`src/rtl/mem_arbiter.sv`:
```
// mem_arbiter: round-robin arbiter granting two read requesters
// (m0 = instruction fetch, m1 = data/stack) access to a single ROM port.
// One ROM transaction is in flight at a time: IDLE -> ADDR -> DATA -> IDLE.
//
// Ports:
//   clk, reset                 clock, asynchronous active-high reset
//   mX_req                     read request, held by requester until mX_gnt
//   mX_addr, mX_extra          byte address and access size code
//   mX_lower/upper_bound       legal address window of the requester
//   mX_gnt                     one-cycle pulse: request accepted
//   mX_rvalid                  one-cycle pulse: mX_rdata / mX_error valid
//   mX_rdata, mX_error         read data (held until next rvalid), ROM error
//   mem_addr, mem_extra        registered ROM address / size of current owner
//   mem_lower/upper_bound      registered bounds of current owner
//   mem_data, mem_error        ROM response, valid one cycle after mem_addr sampled
module mem_arbiter #(
    parameter int unsigned MEM_ADDR  = 4,
    parameter int unsigned MEM_EXTRA = 4
) (
    input  logic                            clk,
    input  logic                            reset,

    input  logic                            m0_req,
    input  logic [MEM_ADDR:0]               m0_addr,
    input  logic [MEM_EXTRA-1:0]            m0_extra,
    input  logic [MEM_ADDR:0]               m0_lower_bound,
    input  logic [MEM_ADDR:0]               m0_upper_bound,
    output logic                            m0_gnt,
    output logic                            m0_rvalid,
    output logic [(2**MEM_EXTRA)*8-1:0]     m0_rdata,
    output logic                            m0_error,

    input  logic                            m1_req,
    input  logic [MEM_ADDR:0]               m1_addr,
    input  logic [MEM_EXTRA-1:0]            m1_extra,
    input  logic [MEM_ADDR:0]               m1_lower_bound,
    input  logic [MEM_ADDR:0]               m1_upper_bound,
    output logic                            m1_gnt,
    output logic                            m1_rvalid,
    output logic [(2**MEM_EXTRA)*8-1:0]     m1_rdata,
    output logic                            m1_error,

    output logic [MEM_ADDR:0]               mem_addr,
    output logic [MEM_EXTRA-1:0]            mem_extra,
    output logic [MEM_ADDR:0]               mem_lower_bound,
    output logic [MEM_ADDR:0]               mem_upper_bound,
    input  logic [(2**MEM_EXTRA)*8-1:0]     mem_data,
    input  logic                            mem_error
);

    localparam int unsigned AW = MEM_ADDR + 1;
    localparam int unsigned DW = (2**MEM_EXTRA) * 8;

    typedef enum logic [1:0] {
        IDLE = 2'd0,
        ADDR = 2'd1,
        DATA = 2'd2
    } state_t;

    // Request payload latched into the mem_* registers on a grant.
    typedef struct packed {
        logic [AW-1:0]        addr;
        logic [MEM_EXTRA-1:0] extra;
        logic [AW-1:0]        lower_bound;
        logic [AW-1:0]        upper_bound;
    } req_t;

    state_t state;
    logic   owner;       // requester of the in-flight access
    logic   last_owner;  // requester granted most recently

    logic   any_req_c;
    logic   pick_m1_c;
    req_t   win_c;

    // Round-robin choice: lone requester wins; on a tie the one not granted last wins.
    always_comb begin
        any_req_c = m0_req | m1_req;
        pick_m1_c = m1_req & (~m0_req | ~last_owner);
        win_c     = '0;
        if (pick_m1_c) begin
            win_c.addr        = m1_addr;
            win_c.extra       = m1_extra;
            win_c.lower_bound = m1_lower_bound;
            win_c.upper_bound = m1_upper_bound;
        end else begin
            win_c.addr        = m0_addr;
            win_c.extra       = m0_extra;
            win_c.lower_bound = m0_lower_bound;
            win_c.upper_bound = m0_upper_bound;
        end
    end

    // Arbitration FSM with registered grant, response and ROM-side outputs.
    always_ff @(posedge clk or posedge reset) begin
        if (reset) begin
            state           <= IDLE;
            owner           <= 1'b0;
            last_owner      <= 1'b1;
            m0_gnt          <= 1'b0;
            m0_rvalid       <= 1'b0;
            m0_rdata        <= '0;
            m0_error        <= 1'b0;
            m1_gnt          <= 1'b0;
            m1_rvalid       <= 1'b0;
            m1_rdata        <= '0;
            m1_error        <= 1'b0;
            mem_addr        <= '0;
            mem_extra       <= '0;
            mem_lower_bound <= '0;
            mem_upper_bound <= '0;
        end else begin
            // Grant and rvalid are single-cycle pulses.
            m0_gnt    <= 1'b0;
            m1_gnt    <= 1'b0;
            m0_rvalid <= 1'b0;
            m1_rvalid <= 1'b0;

            case (state)
                IDLE: begin
                    if (any_req_c) begin
                        owner           <= pick_m1_c;
                        last_owner      <= pick_m1_c;
                        mem_addr        <= win_c.addr;
                        mem_extra       <= win_c.extra;
                        mem_lower_bound <= win_c.lower_bound;
                        mem_upper_bound <= win_c.upper_bound;
                        m0_gnt          <= ~pick_m1_c;
                        m1_gnt          <= pick_m1_c;
                        state           <= ADDR;
                    end
                end

                // ROM samples mem_addr at the end of this cycle.
                ADDR: state <= DATA;

                // ROM response is valid now; an errored access returns zero data.
                DATA: begin
                    if (owner) begin
                        m1_rdata  <= mem_error ? DW'(0) : mem_data;
                        m1_error  <= mem_error;
                        m1_rvalid <= 1'b1;
                    end else begin
                        m0_rdata  <= mem_error ? DW'(0) : mem_data;
                        m0_error  <= mem_error;
                        m0_rvalid <= 1'b1;
                    end
                    state <= IDLE;
                end

                default: state <= IDLE;
            endcase
        end
    end

endmodule

```
`config.mk`:
```
export PLATFORM = asap7
export DESIGN_NAME = mem_arbiter
export DESIGN_NICKNAME = d
export VERILOG_FILES = /design/src/rtl/mem_arbiter.sv
export SDC_FILE = /design/constraint.sdc
export NUM_CORES = 1
export LEC_CHECK = 0
export BUFFER_PORTS_ARGS = -buffer_cell BUFx2_ASAP7_75t_R
export CORE_UTILIZATION = 30
export CORNER = TC
export CTS_BUF_LIST = BUFx16f_ASAP7_75t_R
export DETAILED_ROUTE_END_ITERATION = 10
export HOLD_SLACK_MARGIN = 12.0
export PLACE_DENSITY = 0.66
export SETUP_SLACK_MARGIN = 10.0
export SLEW_MARGIN = 40
export SYNTH_ARGS = -nofsm -noshare
export SYNTH_HDL_FRONTEND = slang
export SYNTH_SLANG_ARGS = --single-unit
export TNS_END_PERCENT = 100
```
`constraint.sdc`:
```
# times in ps, capacitances in fF
create_clock -name clk -period 1270 [get_ports clk]
set_input_delay 190.5 -clock clk [delete_from_list [all_inputs] [get_ports clk]]
set_output_delay 190.5 -clock clk [all_outputs]
set_load 1 [all_outputs]
```
* Yosys cells after proc, flatten, opt, wreduce, memory -nomap -nowiden
Index checks and enable logic that the tools add are counted.
** Storage, ports and cells
- Output and inout port bits :: 281
- Input bits :: 171
- Logic and storage cells :: 41
- Bits in registers :: 285
** Operators by class
- Mux-type cells :: 12
- Equal/unequal tests :: 3
- Reduce and logical (&&, ||, !) cells :: 4
- Bitwise gates (word level) :: 7
** Operators with widths (count)
- 128-bit 2-to-1 mux :: 1
- 19-bit 2-to-1 mux :: 1
- 1-bit 2-to-1 mux :: 8
- 2-bit AND reduction :: 3
- 1-bit inverter :: 4
- 2-bit one-hot mux with 2 select lines :: 1
- 2-bit by 1-bit equality test with 1-bit output, second input constant :: 1
- 2-bit equality test, second input constant :: 1
- 2-bit logical NOT :: 1
- 2-bit 2-to-1 mux :: 1
- 2-bit != test, second input constant :: 1
- 1-bit OR :: 2
- 1-bit AND :: 1

* Logic depth before layout (Yosys ltp)
Gate-level depths: netlist of run 1.
- Word-level depth :: 6
- Depth in mapped cells :: 7
- Mapped depth without buffers :: 5

* Least setup slack after synthesis of run 1
No wires, ideal clock.
- Kind :: input port to flip-flop
- Start point :: input mem_error
- End point :: register m0_rdata[0]
- Slack :: 930.1 ps
- Path buffers :: 2
- Required time :: 1251.2 ps
- Stages :: 6
- Library setup time :: 18.8 ps
- Data arrival time :: 321.1 ps
- Cell sequence :: INVx1 -> BUFx2 -> BUFx2 -> AND2x2 -> AND2x2 -> AO21x2
** Between the ends
- Longest elaborated chain between the ends :: 1
** RTL lines
- start: declaration :: RTL line 48 : input logic mem_error
- 128-bit 2-to-1 mux :: RTL line 144 : m0_rdata <= mem_error ? DW'(0) : mem_data;
- end signal: assignment :: RTL line 144
- end: declaration :: RTL line 30 : output logic [(2**MEM_EXTRA)*8-1:0] m0_rdata,
Every way passes these cells.
A chain may end at the register's enable or synchronous reset.

* Final worst setup path of run 1
- Start point :: register state[0]
- End point :: register m1_rdata[33]
** Between the ends
- Longest elaborated chain between the ends :: 2
** RTL lines
- start: declaration :: RTL line 68 : state_t state;
- start signal: assignment :: RTL line 97 : state <= IDLE;
- start signal: assignment :: RTL line 130 : state <= ADDR;
- start signal: assignment :: RTL line 135 : ADDR: state <= DATA;
- 2-bit equality test :: RTL line 119 : case (state)
- 2-bit AND reduction (no line)
- end signal: assignment :: RTL line 140 : m1_rdata <= mem_error ? DW'(0) : mem_data;
- end: declaration :: RTL line 40 : output logic [(2**MEM_EXTRA)*8-1:0] m1_rdata,
Every way passes these cells.

==> out/metrics.yaml, run 1 <==
status:
  status: "completed"
synthesis:
  synth_top_area_cell: "DFFASRHQNx1"
  ys_seq_area_share_pct: 55.5
  synth_comb_area_leader: "simple AND/OR/NAND/NOR gates"
  synth_compound_area_share_pct: 15.5
  ys.warnings.count: 1
  ys_types: 20
  synth_top_area_share_pct: 55.5
  post_synth_xor_area_fraction_pct: 0
  synth_area_um2: 195
  synth_area_leaders: "DFFASRHQNx1, AND2x2, AO21x2"
  syn_area_per_cell_um2: 0.143
  synth_simple_gate_area_share_pct: 18.5
  synth_fa_ha_area_share_pct: 0
  synth_seq_cells: 285
  postSynthCellCount: 1366
critical_path:
  slowest_delay_ps: 85
  cp_cell_sequence: "INVx2 > OR3x2 > INVx3 > BUFx10 > BUFx3 > BUFx16f > BUFx12f > AND2x2 > AO21x2"
  crit_arrival_ps: 497
  critPathCaptureType: "register"
  crit_required_ps: 1323
  slowest_stage: "OR3x2"
  critPathKind: "reg -> reg"
  r2r_slack_ps: 826
  crit_family: "buffers and inverters"
  worstPathBufferInverterCount: 6
  critPathLaunchType: "register"
  critical_path_peak_fanout: 38
sta:
  maxSlewHeadroom_pct: 45.1
  tns_ps: 0
  max_freq_ghz: 2.25
  hold_violations: 0
  fin_skew_ps: 7.15
  rsz0062_at_grt: "false"
  finalCritPeriodShare_pct: 34.9
  slew_viol_final: 0
  worstMarginPinSlew_ps: 176
  setup_viol: 0
  period_minus_slack_ps: 444
clocking:
  htreeDepth: 1
  numCtsBuffers: 18
  cts-root-buf: "BUFx16f"
  clk_latency_ps: 73
  cts_resized: 0
  cts_buffer_depth: 3
  clk_pin_slew_ps: 18
  cts.sinks: 285
  postCtsHoldBufs: 0
  cts_tree: "built"
  postCtsSetupRepairBufs: 0
detailed_routing:
  drc: 0
  wire_per_inst_um: 2.20
  post_drt_via_cell_ratio: 6.13
  m2_length_um: 1830
  routed_wl_um: 5100
  routed-wl-m4_um: 711
  detail_route.iter0.violations: 245
  num_vias: 14233
  drt-pass1-iter-count: 4
  ant_nets: 0
  wl_m3_um: 2320
power_and_ir_drop:
  p_per_area_mw_per_mm2: 4650
  p_leak_nw: 201
  peakVddDrop_mv: 1.16
floorplanning:
  num_rows: 94
  die_h_um: 27.5
  pin_count: 452
  die_width_um: 27.5
  fp.dieArea_um2: 755
  initial_core_util_pct: 30.2
  core_area_um2: 646
global_route:
  grt.total_usage_pct: 7.92
  grt_overflow: 0
  grt_first_pass_wirelength_um: 7670
  grt_start_max_net_pins: 121
  grt_pass1_vias: 13410
placement:
  dp_hpwl_um: 3660
  port_buffers: 451
  gp_congestion: 0.570
worst_hold_path:
  hold_class: "reg -> reg"
cells_and_area:
  fillCellCount: 3056
  syn2layout_area_growth_pct: 30.4
  drive_gt1_share_pct: 53.7
  nets: 2246
  finish.utilization_pct: 39.3
  diodes: 0
flow_run:
  max_cap_viol_count: 0
## tightest hold or removal path, delay by kind of cell (launching register included)
family	cells	cell delay, ps
AOI/OAI and AO/OA	1	21
DFF	1	53
buffers and inverters	1	10
## logic make-up after synthesis
| logic type | after synthesis |
|---|---|
| other | 1 |
| AND/OR/NAND/NOR | 412 |
| AO/OA/AOI/OAI | 302 |
| flip-flops | 285 |
| buffers and inverters | 366 |
## flip-flops by register name, indices dropped and copies added (netlist names)
| signal | flops |
|---|---|
| m0_rdata | 128 |
| m1_rdata | 128 |
| mem_addr | 5 |
| mem_lower_bound | 5 |
| mem_upper_bound | 5 |
| mem_extra | 4 |
| state | 2 |
| last_owner | 1 |
| m0_error | 1 |
| m0_gnt | 1 |
| m0_rvalid | 1 |
| m1_error | 1 |
| m1_gnt | 1 |
| m1_rvalid | 1 |
| owner | 1 |
## cell usage after synthesis, drive strengths merged
master / count
AND2: 406
AND3: 1
AO21: 277
AOI21: 1
BUF: 77
DFFASRHQN: 285
INV: 289
NAND2: 2
NOR2: 1
OA21: 3
OA22: 19
OAI21: 2
OR3: 2
TIEHI: 1
## stage by stage
stage / total power, mW / cell area (µm²) / cells / setup WS (ps) / hold WS (ps)
after floorplan: 0.796 / 207 / 1650 / 537 / 71.5
after global placement: 0.962 / 240 / 2270 / 771 / 69.9
after detailed placement: 0.976 / 242 / 2276 / 772 / 69.6
after CTS: 1.18 / 249 / 2305 / 789 / 69.9
after global routing: 1.23 / 254 / 2320 / 805 / 70.7
final: 1.18 / 254 / 2320 / 826 / 69.3
## final timing paths
check	startpoint	end	cells past startpoint
worst max-delay path	state[0]$_DFFE_PP0P_	m1_rdata[33]$_DFFE_PP0P_	9
worst min-delay path	m1_rdata[87]$_DFFE_PP0P_	m1_rdata[87]$_DFFE_PP0P_	2
min in group asynchronous	reset	mem_addr[2]$_DFFE_PP0P_	2
worst max register to register	state[0]$_DFFE_PP0P_	m1_rdata[33]$_DFFE_PP0P_	9
worst min register to register	m1_rdata[87]$_DFFE_PP0P_	m1_rdata[87]$_DFFE_PP0P_	2
max in group asynchronous	reset	m1_rdata[8]$_DFFE_PP0P_	6
## final cells by class
class / count / area (µm²) / area share [%]
Multi-Input combinational cell: 714 / 66.3 / 26.1
Tie cell: 285 / 12.5 / 4.91
Inverter: 289 / 12.8 / 5.06
Sequential cell: 285 / 108 / 42.5
Clock inverter: 10 / 1.12 / 0.442
Timing Repair Buffer: 482 / 40.2 / 15.8
Tap cell: 236 / 6.88 / 2.71
Clock buffer: 19 / 6.09 / 2.40
## placed cells by master (no fill, tap or decap)
cell type	netlist	routed
OR3x2	2	2
INVx8	0	1
BUFx16f	0	34
AO21x1	103	103
BUFx24	0	1
AOI21x1	1	1
BUFx2	51	451
BUFx10	0	1
BUFx12	0	1
BUFx12f	4	3
OA22x2	19	19
NAND2x1	2	2
INVx3	2	3
INVx1	286	285
DFFASRHQNx1	285	285
INVx4	0	1
OAI21x1	2	2
AND2x2	406	406
OA21x2	3	3
BUFx3	6	10
NOR2x1	1	1
TIEHIx1	1	285
CKINVDCx5p33	0	2
INVx2	1	7
AO21x2	174	174
AND3x1	1	1
## routing by layer
| metal | track usage [%] | vias to the layer above | share of wire (%) |
|---|---|---|---|
| M2 | 17.3 | 7689 | 36 |
| M3 | 15.4 | 1092 | 46 |
| M5 | 2.20 | 0 | 4.6 |
| M6 | 0 | 0 | 0 |
| M1 | - | 5195 | - |
| M4 | 4.07 | 257 | 14 |
| M7 | 0 | - | 0 |
## power breakdown
| group | switching, mW | leakage, nW | total (mW) | internal, mW |
|---|---|---|---|---|
| clock | 0.0973 | 10.4 | 0.203 | 0.106 |
| sequential | 0.0339 | 45.6 | 0.440 | 0.407 |
| combinational | 0.259 | 145 | 0.538 | 0.280 |
Note: power is estimated with default switching activity, not from simulation.
==> inputs of run 2 (changes only) <==
--- a/config.mk
+++ b/config.mk
@@ -11,7 +11,7 @@
 export CTS_BUF_LIST = BUFx16f_ASAP7_75t_R
 export DETAILED_ROUTE_END_ITERATION = 10
 export HOLD_SLACK_MARGIN = 12.0
-export PLACE_DENSITY = 0.66
+export PLACE_DENSITY = 0.64
 export SETUP_SLACK_MARGIN = 10.0
 export SLEW_MARGIN = 40
 export SYNTH_ARGS = -nofsm -noshare
==> constraint.sdc (replaced) <==
# times in ps, capacitances in fF
create_clock -name clk -period 437 [get_ports clk]
set_input_delay 65.55 -clock clk [delete_from_list [all_inputs] [get_ports clk]]
set_output_delay 65.55 -clock clk [all_outputs]
set_load 1 [all_outputs]
==> run 2 against run 1 <==
  * Final cell count is 0.30% lower
  * Global-route usage hardly changed
  * Setup slack worse by 710 ps
  * Register-to-register slack worse by 710 ps
  * Clock skew is 0.98 ps lower
  * Critical path depth is 3 lower
  * Fmax is 36% higher
  * Flip-flop and latch count stayed put
  * Final area is 1.6% lower
  * Total power grew to 2.8 times the previous value
==> out/metrics.yaml, run 2 (synthesis gave the netlist of run 1 again) <==
critical_path:
  worstPathBufferInverterCount: 3  # was 6
  critical_path_peak_fanout: 61  # was 38
  critPathKind: "reg -> reg"  # unchanged
  crit_family: "buffers and inverters"  # unchanged
  r2r_slack_ps: 112  # was 826 ps
  rr_worst_depth: 6  # was 9
  crit_required_ps: 488  # was 1323 ps
  cp_cell_sequence: "INVx2 > OR3x2 > INVx3 > BUFx10 > AND2x2 > AO21x2"  # was INVx2 > OR3x2 > INVx3 > BUFx10 > BUFx3 > BUFx16f > BUFx12f > AND2x2 > AO21x2
  timing.rr.end: "m1_rdata[3]$_DFFE_PP0P_"  # was m1_rdata[33]$_DFFE_PP0P_
  crit_arrival_ps: 376  # was 497 ps
  slowest_stage: "DFFASRHQNx1"  # was OR3x2
  critPathLaunchType: "register"  # unchanged
  critPathCaptureType: "register"  # unchanged
  reg2reg_from: "state[0]$_DFFE_PP0P_"  # unchanged
  slowest_delay_ps: 66  # was 85 ps
placement:
  dp_hpwl_um: 3630  # was 3660 µm
  port_buffers: 451  # unchanged
  gp_congestion: 0.555  # was 0.570
global_route:
  grt_start_max_net_pins: 129  # was 121
  grt_pass1_vias: 13526  # was 13,410
  grt_first_pass_wirelength_um: 7710  # was 7670 µm
  grt_overflow: 0  # unchanged
  grt.total_usage_pct: 7.92  # about the same
sta:
  fin_skew_ps: 6.17  # was 7.15 ps
  period_minus_slack_ps: 325  # was 444 ps
  maxSlewHeadroom_pct: 38.4  # was 45.1%
  max_freq_ghz: 3.07  # was 2.25 GHz
  finalCritPeriodShare_pct: 74.4  # was 34.9%
  rsz0062_at_grt: "false"  # unchanged
  hold_violations: 0  # unchanged
  worstMarginPinSlew_ps: 197  # was 176 ps
  setup_viol: 0  # unchanged
  slew_viol_final: 0  # unchanged
  tns_ps: 0  # unchanged
cells_and_area:
  nets: 2238  # was 2,246
  diodes: 0  # unchanged
  syn2layout_area_growth_pct: 28.3  # was 30.4%
  final_cell_mix: "BUFx2, AND2x2, INVx1"  # was BUFx2, AND2x2, INVx1, DFFASRHQNx1, TIEHIx1
  top_regs: "m0_rdata (128), m1_rdata (128)"  # unchanged
  drive_gt1_share_pct: 53.5  # was 53.7%
  mostFrequentLayoutCell: "BUFx2"  # unchanged
  fillCellCount: 3179  # was 3,056
detailed_routing:
  m2_length_um: 1880  # was 1830 µm
  ant_nets: 0  # unchanged
  post_drt_via_cell_ratio: 6.10  # was 6.13
  wl_m3_um: 2300  # was 2320 µm
  num_vias: 14107  # was 14,233
  routed_wl_um: 5070  # was 5100 µm
  drt-pass1-iter-count: 4  # unchanged
  detail_route.iter0.violations: 342  # was 245
  routed-wl-m4_um: 678  # was 711 µm
  wire_per_inst_um: 2.19  # was 2.20 µm
  drc: 0  # unchanged
clocking:
  numCtsBuffers: 17  # was 18
  postCtsSetupRepairBufs: 0  # unchanged
  cts_buffer_depth: 3  # unchanged
  clk_pin_slew_ps: 16  # was 18 ps
  cts-root-buf: "BUFx16f"  # unchanged
  cts.sinks: 285  # unchanged
  htreeDepth: 1  # unchanged
  clk_latency_ps: 72  # was 73 ps
  cts_tree: "built"  # unchanged
floorplanning:
  core_area_um2: 646  # unchanged
  pin_count: 452  # unchanged
  die_width_um: 27.5  # unchanged
  num_rows: 94  # unchanged
  fp.dieArea_um2: 755  # unchanged
  initial_core_util_pct: 30.2  # unchanged
  die_h_um: 27.5  # unchanged
power_and_ir_drop:
  p_total_mw: 3.37  # was 1.18 mW
  p_per_area_mw_per_mm2: 13500  # was 4650 mW/mm²
  p_leak_nw: 193  # was 201 nW
  peakVddDrop_mv: 3.75  # was 1.16 mV
status:
  status: "completed"  # unchanged
flow_run:
  max_cap_viol_count: 0  # unchanged
worst_hold_path:
  hold_class: "in -> async"  # was reg -> reg
-- run 2: cell count changes in the layout (fill, tap and decap cells not counted), moves of 2 or more --
| cell | previous run | this run |
|---|---|---|
| BUFx12f | 3 | 0 |
| BUFx6f | 0 | 7 |
| BUFx10 | 1 | 4 |
| CKINVDCx5p33 | 2 | 0 |
| INVx3 | 3 | 5 |
| BUFx24 | 1 | 3 |
| BUFx16f | 34 | 18 |
| BUFx3 | 10 | 8 |
| INVx4 | 1 | 3 |
-- run 2: layout make-up --
| type | count | area [µm²] | area share (%) |
|---|---|---|---|
| Clock buffer | 17 | 5.45 | 2.18 |
| Clock inverter | 12 | 0.787 | 0.315 |
| Inverter | 289 | 12.8 | 5.14 |
| Multi-Input combinational cell | 714 | 66.3 | 26.5 |
| Sequential cell | 285 | 108 | 43.2 |
| Tap cell | 236 | 6.88 | 2.75 |
| Tie cell | 285 | 12.5 | 4.99 |
| Timing Repair Buffer | 475 | 37.1 | 14.9 |
-- run 2: how the worst max path moves through the flow --
stage | startpoint | to | slack (ps) | depth (start not counted)
after floorplan | reset | last_owner$_DFFE_PP1P_ | 97 | 1
after global placement | mem_error | m1_rdata[50]$_DFFE_PP0P_ | 142 | 6
after detailed placement | mem_error | m1_rdata[50]$_DFFE_PP0P_ | 135 | 6
after CTS | state[0]$_DFFE_PP0P_ | m1_rdata[32]$_DFFE_PP0P_ | 137 | 6
after global routing | state[0]$_DFFE_PP0P_ | m0_rdata[12]$_DFFE_PP0P_ | 106 | 5
final | state[0]$_DFFE_PP0P_ | m1_rdata[3]$_DFFE_PP0P_ | 112 | 6
-- run 2: timing repair --
action                    4_1_cts  5_1_grt
hold endpoints to repair       28        0
resized for setup               0        0
hold buffers                    1        0
-- run 2: power by group --
part	switching (mW)	total [mW]	internal, mW	leakage [nW]
combinational	0.745	1.53	0.787	138
sequential	0.0990	1.28	1.18	45.6
clock	0.278	0.556	0.277	9.46
-- run 2: metal layers --
metal | up-vias | track usage, % | part of all wire [%]
M7 | - | 0 | 0
M6 | 0 | 0 | 0
M5 | 2 | 1.98 | 4.2
M4 | 247 | 3.99 | 13
M3 | 980 | 15.2 | 45
M2 | 7698 | 17.9 | 37
M1 | 5180 | - | -
-- run 2: stage by stage --
| step | util (%) | hold WS, ps | worst slack (ps) | cells | area [µm²] |
|---|---|---|---|---|---|
| after CTS | 38.5 | 18.3 | 137 | 2309 | 248 |
| final | 38.7 | 17.8 | 112 | 2313 | 250 |
| after detailed placement | 37.5 | 69.9 | 135 | 2279 | 242 |
| after floorplan | - | 71.5 | 97.2 | 1650 | 207 |
| after global placement | 37.5 | 69.9 | 142 | 2279 | 242 |
| after global routing | 38.7 | 18.2 | 106 | 2313 | 250 |
-- run 2: worst reg2reg max path: stages, from the launching register on --
cell	delay [ps]
DFFASRHQNx1	66
INVx2	14
OR3x2	42
INVx3	32
BUFx10	43
AND2x2	91
AO21x2	16
==> inputs of run 3 (changes only) <==
--- a/config.mk
+++ b/config.mk
@@ -11,7 +11,7 @@
 export CTS_BUF_LIST = BUFx16f_ASAP7_75t_R
 export DETAILED_ROUTE_END_ITERATION = 10
 export HOLD_SLACK_MARGIN = 12.0
-export PLACE_DENSITY = 0.64
+export PLACE_DENSITY = 0.66
 export SETUP_SLACK_MARGIN = 10.0
 export SLEW_MARGIN = 40
 export SYNTH_ARGS = -nofsm -noshare
==> constraint.sdc (replaced) <==
# times in ps, capacitances in fF
create_clock -name clk -period 260 [get_ports clk]
set_input_delay 39 -clock clk [delete_from_list [all_inputs] [get_ports clk]]
set_output_delay 39 -clock clk [all_outputs]
set_load 1 [all_outputs]
==> run 3 against run 2 <==
  * The flow now finishes with violations (negative setup slack)
  * Largest power group unchanged
  * Total power increased by 75%
  * Sequential share of layout area decreased by 1.7 points
  * Largest cell class unchanged
  * Critical endpoint is now m1_rdata[113]$_DFFE_PP0P_
  * Core utilization up 1.6 points
  * Clock power is 83% higher
==> out/metrics.yaml, run 3 (synthesis gave the netlist of run 1 again) <==
detailed_routing:
  ant_nets: 0  # unchanged
  post_drt_via_cell_ratio: 6.10  # about the same
  routed_wl_um: 5260  # was 5070 µm
  drc: 0  # unchanged
  wire_per_inst_um: 2.19  # about the same
  detail_route.iter0.violations: 299  # was 342
  drt-pass1-iter-count: 4  # unchanged
  num_vias: 14635  # was 14,107
critical_path:
  critical_path_peak_fanout: 39  # was 61
  cp_cell_sequence: "OR3x2 > BUFx12f > BUFx12f > AO21x2"  # was INVx2 > OR3x2 > INVx3 > BUFx10 > AND2x2 > AO21x2
  crit_family: "buffers and inverters"  # unchanged
  crit_required_ps: 323  # was 488 ps
  slowest_delay_ps: 68  # was 66 ps
  critPathLaunchType: "register"  # unchanged
  worstPathBufferInverterCount: 2  # was 3
  crit_arrival_ps: 327  # was 376 ps
  critPathMostFrequentCell: "BUFx12f"
  critPathKind: "reg -> reg"  # unchanged
  critPathCaptureType: "register"  # unchanged
  slowest_stage: "DFFASRHQNx1"  # unchanged
cells_and_area:
  diodes: 0  # unchanged
  drive_gt1_share_pct: 55.4  # was 53.5%
  fin_cells: 2399  # was 2,313
  nets: 2323  # was 2,238
  final_cell_mix: "BUFx2, AND2x2, DFFASRHQNx1, TIEHIx1, INVx1"  # was BUFx2, AND2x2, INVx1
  regArea_um2: 108  # unchanged
  top_regs: "m0_rdata (128), m1_rdata (128)"  # unchanged
  fillCellCount: 3139  # was 3,179
  syn2layout_area_growth_pct: 33.5  # was 28.3%
  multi_input_area_um2: 67.7  # was 66.3 µm²
  mostFrequentLayoutCell: "BUFx2"  # unchanged
floorplanning:
  core_area_um2: 646  # unchanged
  fp.dieArea_um2: 755  # unchanged
  die_h_um: 27.5  # unchanged
  die_width_um: 27.5  # unchanged
  num_rows: 94  # unchanged
  pin_count: 452  # unchanged
  initial_core_util_pct: 30.2  # unchanged
power_and_ir_drop:
  p_leak_nw: 209  # was 193 nW
  p_comb_share_pct: 46.1  # was 45.5%
  power.switching_mw: 1.96  # was 1.12 mW
  clockPowerShare_pct: 17.4  # was 16.5%
  p_seq_share_pct: 36.5  # was 38.0%
  p_per_area_mw_per_mm2: 22600  # was 13,500 mW/mm²
  intPower_mw: 3.92  # was 2.25 mW
  p_sw_share_pct: 33.3  # about the same
  peakVddDrop_mv: 6.01  # was 3.75 mV
global_route:
  grt_pass1_vias: 13677  # was 13,526
  grt_first_pass_wirelength_um: 7840  # was 7710 µm
  grt_start_max_net_pins: 68  # was 129
  grt.total_usage_pct: 8.08  # was 7.92%
  grt_overflow: 0  # unchanged
clocking:
  cts-root-buf: "BUFx16f"  # unchanged
  clk_pin_slew_ps: 21  # was 16 ps
  cts_tree: "built"  # unchanged
  cts.sinks: 285  # unchanged
  clk_latency_ps: 74  # was 72 ps
  numCtsBuffers: 18  # was 17
  htreeDepth: 1  # unchanged
  cts_buffer_depth: 3  # unchanged
status:
  violations: "negative setup slack"
  status: "finished, violations left"  # was completed
flow_run:
  max_cap_viol_count: 0  # unchanged
sta:
  hold_violations: 0  # unchanged
  layout_setup_ws_ps: -3.71  # was 112 ps
  holdWs_ps: 13.9  # was 17.8 ps
  setup_viol: 13  # was 0
  period_minus_slack_ps: 264  # was 325 ps
  worstMarginPinSlew_ps: 174  # was 197 ps
  slew_viol_final: 0  # unchanged
  finalCritPeriodShare_pct: 101  # was 74.4%
  rsz0062_at_grt: "true"  # was false
  maxSlewHeadroom_pct: 45.7  # was 38.4%
  max_freq_ghz: 3.79  # was 3.07 GHz
  fin_skew_ps: 8.19  # was 6.17 ps
placement:
  port_buffers: 451  # unchanged
  dpl.cell_count: 2298  # was 2,279
  gp_congestion: 0.569  # was 0.555
  dp_hpwl_um: 3810  # was 3630 µm
worst_hold_path:
  hold_class: "in -> async"  # unchanged
-- run 3: changes by cell type in the layout (fill, tap and decap cells not counted), moves of 4 or more --
cell and delta:
BUFx2 +61, AND2x2 -25, AND2x4 +25, BUFx6f +10, BUFx12f +7, BUFx3 +4
-- run 3: worst reg2reg max path, stage by stage (launching register included) --
cell and delay (ps):
DFFASRHQNx1 68, OR3x2 48, BUFx12f 26, BUFx12f 83, AO21x2 28
-- run 3: area by class of cell --
| class | instances | area share, % |
|---|---|---|
| clock buffer | 19 | 2.34 |
| clock inverter | 12 | 0.404 |
| inverter | 289 | 4.95 |
| multi-input combinational | 714 | 26.0 |
| sequential | 285 | 41.6 |
| tap | 236 | 2.65 |
| tie | 285 | 4.79 |
| timing repair buffer | 559 | 17.3 |
-- run 3: per-layer routing --
metal,wire length [µm],GRT usage (%),share of wire (%)
M2,1890,17.8,36
M4,734,4.11,14
M7,0,0,0
M3,2430,15.9,46
M6,0,0,0
M5,208,1.95,4.0
-- run 3: power groups by stage --
stage	Sequential, mW	Clock [mW]	Combinational, mW
after floorplan	2.16	0	1.72
after global placement	2.18	0	2.59
after detailed placement	2.18	0	2.61
after CTS	2.16	1.04	2.65
after global routing	2.18	1.08	2.85
final	2.15	1.02	2.71
-- run 3: what timing repair did --
item	in CTS	in global routing
endpoints found under the hold margin	108	0
pin swaps	0	4
endpoints found under the setup margin	11	147
cloned	0	6
resized for setup	1	49
hold buffers	62	0
setup buffers	0	2
-- run 3: final timing paths --
check | to | cells after the start | startpoint | slack (ps)
max | m1_rdata[113]$_DFFE_PP0P_ | 4 | state[1]$_DFFE_PP0P_ | -4
min | m1_rdata[98]$_DFFE_PP0P_ | 4 | reset | 14
max reg2reg | m1_rdata[113]$_DFFE_PP0P_ | 4 | state[1]$_DFFE_PP0P_ | -4
min reg2reg | state[1]$_DFFE_PP0P_ | 2 | state[0]$_DFFE_PP0P_ | 65
max in group asynchronous | m0_rdata[37]$_DFFE_PP0P_ | 5 | reset | 110
min in group clk | m0_rdata[67]$_DFFE_PP0P_ | 4 | mem_data[67] | 17
-- run 3: through the flow --
step / power (mW) / worst slack [ps] / area (µm²) / utilization (%) / setup TNS [ps]
after floorplan: 3.88 / 11.8 / 207 / - / 0
after global placement: 4.76 / 6.71 / 245 / 37.9 / 0
after detailed placement: 4.79 / 7.32 / 245 / 37.9 / 0
after CTS: 5.84 / 9.44 / 256 / 39.7 / 0
after global routing: 6.11 / -9.59 / 260 / 40.3 / -204
final: 5.88 / -3.71 / 260 / 40.3 / -17.6
